==> config.mk <==
export PLATFORM = ihp-sg13g2
export DESIGN_NAME = spi_master
export DESIGN_NICKNAME = d
export VERILOG_FILES = /design/src/rtl/spi_master.sv
export SDC_FILE = /design/constraint.sdc
export NUM_CORES = 1
export LEC_CHECK = 0
export ABC_AREA = 1
export BUFFER_PORTS_ARGS = -buffer_cell sg13g2_buf_1
export CAP_MARGIN = 20
export CORE_MARGIN = 20
export CORE_UTILIZATION = 33
export CTS_CLUSTER_DIAMETER = 50
export DETAILED_ROUTE_END_ITERATION = 8
export SYNTH_ARGS = -nofsm -noshare
export SYNTH_HDL_FRONTEND = slang
export SYNTH_SLANG_ARGS = --single-unit
==> constraint.sdc <==
create_clock -name clk_i -period 3.21 [get_ports clk_i]
set_clock_uncertainty 0.2 [all_clocks]
set_input_delay 0.321 -clock clk_i [delete_from_list [all_inputs] [get_ports clk_i]]
set_output_delay 0.321 -clock clk_i [all_outputs]
set_load 0.01 [all_outputs]
==> src/rtl/spi_master.sv <==
// spi_master: mode-0 MSb-first SPI master with byte valid/ready host side and burst SS
module spi_master #(
  parameter int unsigned HALF_PERIOD = 4,
  parameter int unsigned SS_LEAD = 8,
  parameter int unsigned SS_TRAIL = 8,
  parameter int unsigned SS_IDLE = 8
) (
  input  logic       clk_i,
  input  logic       rst_i,
  input  logic       tx_valid_i,
  output logic       tx_ready_o,
  input  logic [7:0] tx_data_i,
  input  logic       tx_last_i,
  output logic       rx_valid_o,
  output logic [7:0] rx_data_o,
  output logic       busy_o,
  output logic       sclk_o,
  output logic       ss_o,
  output logic       sdo_o,
  input  logic       sdi_i
);
  typedef enum logic [2:0] {IDLE, LEAD, XFER, NEXT, TRAIL, GAP} state_t;
  state_t state, state_n;
  logic [15:0] timer, lim;
  logic [2:0] bit_cnt;
  logic [6:0] tx_sr;
  logic [7:0] rx_sr;
  logic last, accept, tmr_done, half_end;
  assign tx_ready_o = (state == IDLE) || (state == NEXT);
  assign busy_o = state != IDLE;
  assign accept = tx_valid_i && tx_ready_o;
  assign lim = (state == LEAD) ? 16'(SS_LEAD - 1) :
               (state == XFER) ? 16'(HALF_PERIOD - 1) :
               (state == TRAIL) ? 16'(SS_TRAIL - 1) : 16'(SS_IDLE - 1);
  assign tmr_done = timer == lim;
  assign half_end = (state == XFER) && tmr_done;
  // next-state selection
  always_comb begin
    state_n = state;
    case (state)
      IDLE:  state_n = accept ? LEAD : IDLE;
      LEAD:  state_n = tmr_done ? XFER : LEAD;
      XFER:  state_n = (half_end && sclk_o && bit_cnt == 3'd7) ? (last ? TRAIL : NEXT) : XFER;
      NEXT:  state_n = accept ? XFER : NEXT;
      TRAIL: state_n = tmr_done ? GAP : TRAIL;
      GAP:   state_n = tmr_done ? IDLE : GAP;
      default: state_n = IDLE;
    endcase
  end
  // state register; the timer restarts on every state change and every SCLK half period
  always_ff @(posedge clk_i or posedge rst_i) begin
    if (rst_i) begin
      state <= IDLE;
      timer <= '0;
    end else begin
      state <= state_n;
      timer <= (state_n != state || tmr_done || state == IDLE || state == NEXT) ? '0 : timer + 16'd1;
    end
  end
  // SPI pins, shift registers and received-byte strobe
  always_ff @(posedge clk_i or posedge rst_i) begin
    if (rst_i) begin
      sclk_o <= 1'b0;
      ss_o <= 1'b1;
      sdo_o <= 1'b0;
      rx_valid_o <= 1'b0;
      rx_data_o <= '0;
      bit_cnt <= '0;
      tx_sr <= '0;
      rx_sr <= '0;
      last <= 1'b0;
    end else begin
      rx_valid_o <= 1'b0;
      if (accept) begin
        tx_sr <= tx_data_i[6:0];
        last <= tx_last_i;
        sdo_o <= tx_data_i[7];
        ss_o <= 1'b0;
      end
      if (half_end) begin
        sclk_o <= ~sclk_o;
        if (!sclk_o) rx_sr <= {rx_sr[6:0], sdi_i};
        else if (bit_cnt == 3'd7) begin
          rx_data_o <= rx_sr;
          rx_valid_o <= 1'b1;
          bit_cnt <= 3'd0;
        end else begin
          sdo_o <= tx_sr[6];
          tx_sr <= {tx_sr[5:0], 1'b0};
          bit_cnt <= bit_cnt + 3'd1;
        end
      end
      if (state == TRAIL && tmr_done) ss_o <= 1'b1;
    end
  end
endmodule

### Word-level counts from Yosys, hierarchy flattened

Cells that the tools add are included.

| cells by class | value |
|---|---|
| add/sub/neg operators | 2 |
| equality and inequality tests | 8 |
| multiplexer cells | 25 |
| bitwise gates (word level) | 1 |
| reduce and logical (&&, ||, !) cells | 15 |

Operators with widths:

| cell | number |
|---|---|
| $mux W7 | 4 |
| $mux W3 | 6 |
| $pmux W3 S6 | 1 |
| $add A16 B1 Y16 const B | 1 |
| $eq A16 B3 Y1 | 1 |
| $mux W16 | 1 |
| $mux W1 | 12 |
| $eq A3 B3 Y1 const B | 3 |
| $eq A3 B2 Y1 const B | 2 |
| $logic_and A1 B1 Y1 | 5 |
| $logic_or A1 B1 Y1 | 4 |
| $reduce_and A2 Y1 | 2 |
| $add A3 B1 Y3 const B | 1 |
| $eq A3 B1 Y1 const B | 1 |
| $logic_not A3 Y1 | 1 |
| $ne A3 B3 Y1 | 1 |
| $reduce_and A3 Y1 | 1 |
| $reduce_bool A3 Y1 | 1 |
| $mux W2 | 1 |
| $reduce_bool A2 Y1 | 1 |
| $not A1 Y1 | 1 |

| storage, ports and cells | value |
|---|---|
| bits in registers | 50 |
| bits of input ports | 13 |
| output and inout port bits | 14 |
| logic and storage cells | 62 |

### Logic depth before layout (Yosys ltp)

| logic depth | value |
|---|---|
| depth after elaboration | 14 |
| depth in mapped cells | 14 |
| mapped depth without buffers | 13 |

### Worst setup path after synthesis

No wires, ideal clock.

| timing path | value |
|---|---|
| path kind | register to register |
| start | reg timer[2] |
| end | reg timer[15] |
| setup time | 0.120 ns |
| arrival time | 1.204 ns |
| path slack | 1.686 ns |
| stages on the path, launching flop included | 10 |
| path buffers | 0 |
| path through | dfrbpq_1 -> inv_1 -> nor3_2 -> nand4_1 -> nor3_2 -> nand4_1 -> nor3_2 -> nand2_2 -> nand2b_2 -> nor2b_1 |

| between the ends | value |
|---|---|
| cells in the longest elaborated chain, start to end | 11 |

RTL lines:

| item | RTL line | source |
|---|---|---|
| start: declaration | 24 | `logic [15:0] timer, lim;` |
| start signal: assignment | 57 | `timer <= (state_n != state \|\| tmr_done \|\| state == IDLE \|\| state == NEXT) ? '0 : timer + 16'd1;` |
| $eq A16 B3 Y1 | 35 | `assign tmr_done = timer == lim;` |
| $logic_and A1 B1 Y1 | 36 | `assign half_end = (state == XFER) && tmr_done;` |
| $logic_and A1 B1 Y1 (2 in series) | 43 | `XFER: state_n = (half_end && sclk_o && bit_cnt == 3'd7) ? (last ? TRAIL : NEXT) : XFER;` |
| $mux W3 | 43 |  |
| $pmux W3 S6 | 40 | `case (state)` |
| $ne A3 B3 Y1 | 57 |  |
| $logic_or A1 B1 Y1 (3 in series) | 57 |  |
| $mux W16 * | 57 |  |

Mark *: on every way between the ends. The rest lies on a longest branch, timed or not.
A chain may end at the register's enable or synchronous reset.

### Worst setup path after layout

| timing path | value |
|---|---|
| start | reg state[1] |
| end | reg timer[13] |

| between the ends | value |
|---|---|
| cells in the longest elaborated chain, start to end | 14 |

RTL lines:

| item | RTL line | source |
|---|---|---|
| start: declaration | 23 | `state_t state, state_n;` |
| start signal: assignment | 56 | `state <= state_n;` |
| $eq A3 B2 Y1 | 33, 36, 40 |  |
| $mux W3 | 33 | `(state == XFER) ? 16'(HALF_PERIOD - 1) :` |
| $mux W3 | 32 | `assign lim = (state == LEAD) ? 16'(SS_LEAD - 1) :` |
| $eq A16 B3 Y1 | 35 |  |
| $logic_and A1 B1 Y1 | 36 |  |
| $logic_and A1 B1 Y1 (2 in series) | 43 |  |
| $mux W3 | 43 |  |
| $pmux W3 S6 | 40 |  |
| $ne A3 B3 Y1 | 57 |  |
| $logic_or A1 B1 Y1 (2 in series) | 57 |  |
| $logic_or A1 B1 Y1 * | 57 |  |
| $mux W16 * | 57 |  |

Marked as above.

==> flow_metrics.py <==
metrics = {
    "power_and_ir_drop": {
        "power.clock.fraction_pct": 16.9,
        "power.share.switching_pct": 19.2,
        "intPower_mw": 1.16,
        "sequentialPowerShare_pct": 71.7,
        "combinational_power_share_pct": 11.4,
        "static-leakage-power_nw": 464,
        "p_per_area_nw_per_um2": 326,
        "netSwitchingPower_mw": 0.276,
        "power.ir.vdd_worst_mv": 3.10,
    },
    "floorplan": {
        "boundaryPins": 27,
        "die_width_um": 150,
        "floorplan_die_area_um2": 22600,
        "num_rows": 28,
        "taps_inserted": 0,
        "core_area_um2": 11600,
        "start_util_pct": 34.5,
        "dieHeight_um": 150,
    },
    "routing": {
        "wire_per_inst_um": 21.6,
        "post-route-drc-count": 0,
        "route.final.wire_length_mm": 6.15,
        "dr_total_vias": 1628,
        "ant_nets": 0,
        "drt_iter0_drc": 49,
        "routed_via_density": 5.71,
        "pre_repair_dr_iteration_count": 4,
    },
    "finish": {
        "final_layout_size_suffix_gt1_share_pct": 7.37,
        "final_cell_mix": "sg13g2_dfrbpq_1, sg13g2_inv_1, sg13g2_buf_1, sg13g2_nand2_1, sg13g2_nor2_1",
        "antenna-diode-count": 0,
        "fin_cells": 285,
        "mostFrequentLayoutCell": "sg13g2_dfrbpq_1",
        "final_cell_area_um2": 4410,
        "areaGrowthSynthToFinish_pct": 9.94,
        "design.final.nets": 294,
        "fillCellCount": 744,
    },
    "setup_path": {
        "start_kind": "register",
        "cell_with_the_largest_stage_delay_on_the_worst_path": "sg13g2_dfrbpq_1",
        "path_class": "register to register",
        "reg2reg_to": "timer[13]",
        "crit_path_cell_trace": "inv_1, nor2_2, inv_1, nor2_1, inv_1, nor3_2, nand2_2, nor2_2, nand2_2, nand2_1, nand2_1, nand2_2, buf_1, buf_1, nor3_1",
        "critical_path.max_fanout": 6,
        "crit_path_end_kind": "register",
        "cp.required_ns": 3.12,
        "endpoint": "timer[13]",
        "rrSetupSlack_ns": 1.25,
        "timing.rr.start": "state[1]",
        "critical_path_arrival_ns": 1.86,
        "worst_path_largest_cell_delay_ns": 0.23,
        "startpoint": "state[1]",
        "r2r_cells": 15,
    },
    "global_routing": {
        "grt_overflow": 0,
        "global_route.usage.metal2_pct": 9.41,
        "grt_first_pass_wirelength_mm": 9.95,
        "metal4_usage_pct": 0,
        "initial_antenna_violation_count": 0,
        "grt_most_used_layer": "Metal2",
        "vias_in_the_first_global_route": 1731,
        "grt_use_metal3_pct": 6.75,
        "gr-usage-all-layers_pct": 3.97,
        "pin_count_of_the_biggest_net_entering_global_routing": 9,
    },
    "logic_synthesis": {
        "synth_seq_area_share_pct": 61.0,
        "syn-instance-count": 235,
        "postSynthAreaPerCell_um2": 17.1,
        "synth.yosys.warnings": 1,
        "yosysUniqueCellTypes": 23,
        "cell_area_after_synthesis_um2": 4020,
        "mappedNetlistNets": 248,
        "ys_seq_elements": 50,
    },
    "placement": {
        "place.detailed.instances": 270,
        "place.detailed.hpwl_mm": 4.80,
        "place_congestion": 0.479,
        "io_buf_count": 26,
        "placedInstanceArea_um2": 4250,
    },
    "cts": {
        "clock_latency_ns": 0.23,
        "clk_pin_slew_ns": 0.05,
        "cts_max_level": 3,
        "maximum_buffer_depth_of_the_clock_tree": 2,
        "cts.sink_count": 50,
        "post-cts-setup-buffer-count": 0,
        "postCtsHoldBufs": 0,
        "tritoncts": "done",
        "cts_buffers": 9,
        "cts.repair.resized": 0,
        "clock-root-buffer": "sg13g2_buf_4",
    },
    "sta": {
        "worst-slew-pin-transition_ns": 0.378,
        "drv_fanout": 0,
        "clock.fmax_mhz": 511,
        "tns_ns": 0,
        "final-max-slew-violation-count": 0,
        "setup_viol": 0,
        "relSlewSlack_pct": 84.9,
        "grt_setup_unrepaired": "false",
        "fin_crit_sh_pct": 61.0,
        "timing.final.crit_period_ns": 1.96,
        "timing.final.hold_violations": 0,
    },
    "job": {
        "number_of_maximum_capacitance_constraint_violations": 0,
    },
    "outcome": {
        "run_status": "completed",
    },
    "hold_path": {
        "hold_path_startpoint": "tx_data_i[0]",
        "holdCritPathClass": "input port to register",
    },
}
-- state kept, by name, summed over array words and instances, names as in the netlist --
name and cells:
bit_cnt 3, rx_sr 8, rx_valid_o 1, rx_data_o 8, tx_sr 7, state 3, last 1, sdo_o 1
ss_o 1, timer 16, sclk_o 1
-- layout make-up --
class                   instances  area, um^2  share of cell area, %
clock buffers                   9         131                   2.96
clock inverters                 6        32.7                  0.740
inverters                      41         223                   5.06
multi-input cells             141        1300                   29.5
flip-flops and latches         50        2450                   55.5
repair buffers                 38         276                   6.25
-- per-layer routing --
metal / routed length (um) / vias to the layer above
Metal1: - / 898
Metal2: 3310 / 715
Metal3: 2730 / 15
Metal4: 110 / 0
Metal5: 0 / -
-- power by group through the flow --
stage          logic (mW)  registers, mW  clock network, mW
2_1_floorplan       0.125           1.04                  0
3_3_place_gp        0.161           1.04                  0
3_5_place_dp        0.163           1.04                  0
4_1_cts             0.166           1.03              0.251
5_1_grt             0.189           1.04              0.270
6_report            0.163           1.03              0.244
-- Yosys cell counts --
cell	n	share of area, %
sg13g2_dfrbpq_1	50	61
sg13g2_inv_1	41	5.6
sg13g2_nand2_1	28	5.1
sg13g2_nor2_1	27	4.9
sg13g2_o21ai_1	24	5.4
sg13g2_nor3_1	18	4.1
sg13g2_a22oi_1	8	2.2
sg13g2_nand2_2	5	1.4
sg13g2_a21oi_1	4	0.90
sg13g2_nand3_1	4	0.90
sg13g2_nor3_2	4	1.6
sg13g2_xnor2_1	4	1.4
sg13g2_mux2_1	3	1.4
sg13g2_nand4_1	3	0.81
sg13g2_nor2b_1	3	0.68
sg13g2_nor2_2	2	0.54
sg13g2_a221oi_1	1	0.36
sg13g2_buf_1	1	0.18
sg13g2_buf_2	1	0.23
sg13g2_buf_8	1	0.59
sg13g2_nand2b_2	1	0.36
sg13g2_nor4_1	1	0.27
sg13g2_or2_1	1	0.23
-- through the flow --
step | power, mW | util, % | hold WS [ns] | setup slack [ns]
2_1_floorplan | 1.16 | - | 0.0562 | 1.61
3_3_place_gp | 1.20 | 36.5 | 0.0721 | 1.33
3_5_place_dp | 1.21 | 36.5 | 0.0730 | 1.26
4_1_cts | 1.45 | 37.9 | 0.0691 | 1.24
5_1_grt | 1.50 | 37.9 | 0.0582 | 1.10
6_report | 1.44 | 37.9 | 0.0806 | 1.25
-- cell families (layout without fill, tap and decap cells) --
group	after synthesis	in the layout	synth area share, %
simple gates	97	97	20.8
flops	50	50	61.0
buf+inv	44	94	6.55
compound gates	37	37	8.85
xor+xnor	4	4	1.45
mux	3	3	1.36
-- worst min-delay path by stage --
stage | endpoint | cells after the start
final | tx_sr[0] | 3
after global routing | rx_sr[0] | 2
after CTS | rx_sr[0] | 2
after detailed placement | bit_cnt[0] | 1
after global placement | timer[0] | 1
after floorplan | timer[0] | 1
-- worst max-delay path, delay by kind of cell (launching register included) --
kind	cells	cell delay, ns
AND/OR/NAND/NOR	10	0.91
flip-flops	1	0.23
buffers and inverters	5	0.51
No activity file was read; power rests on OpenSTA's default activity.
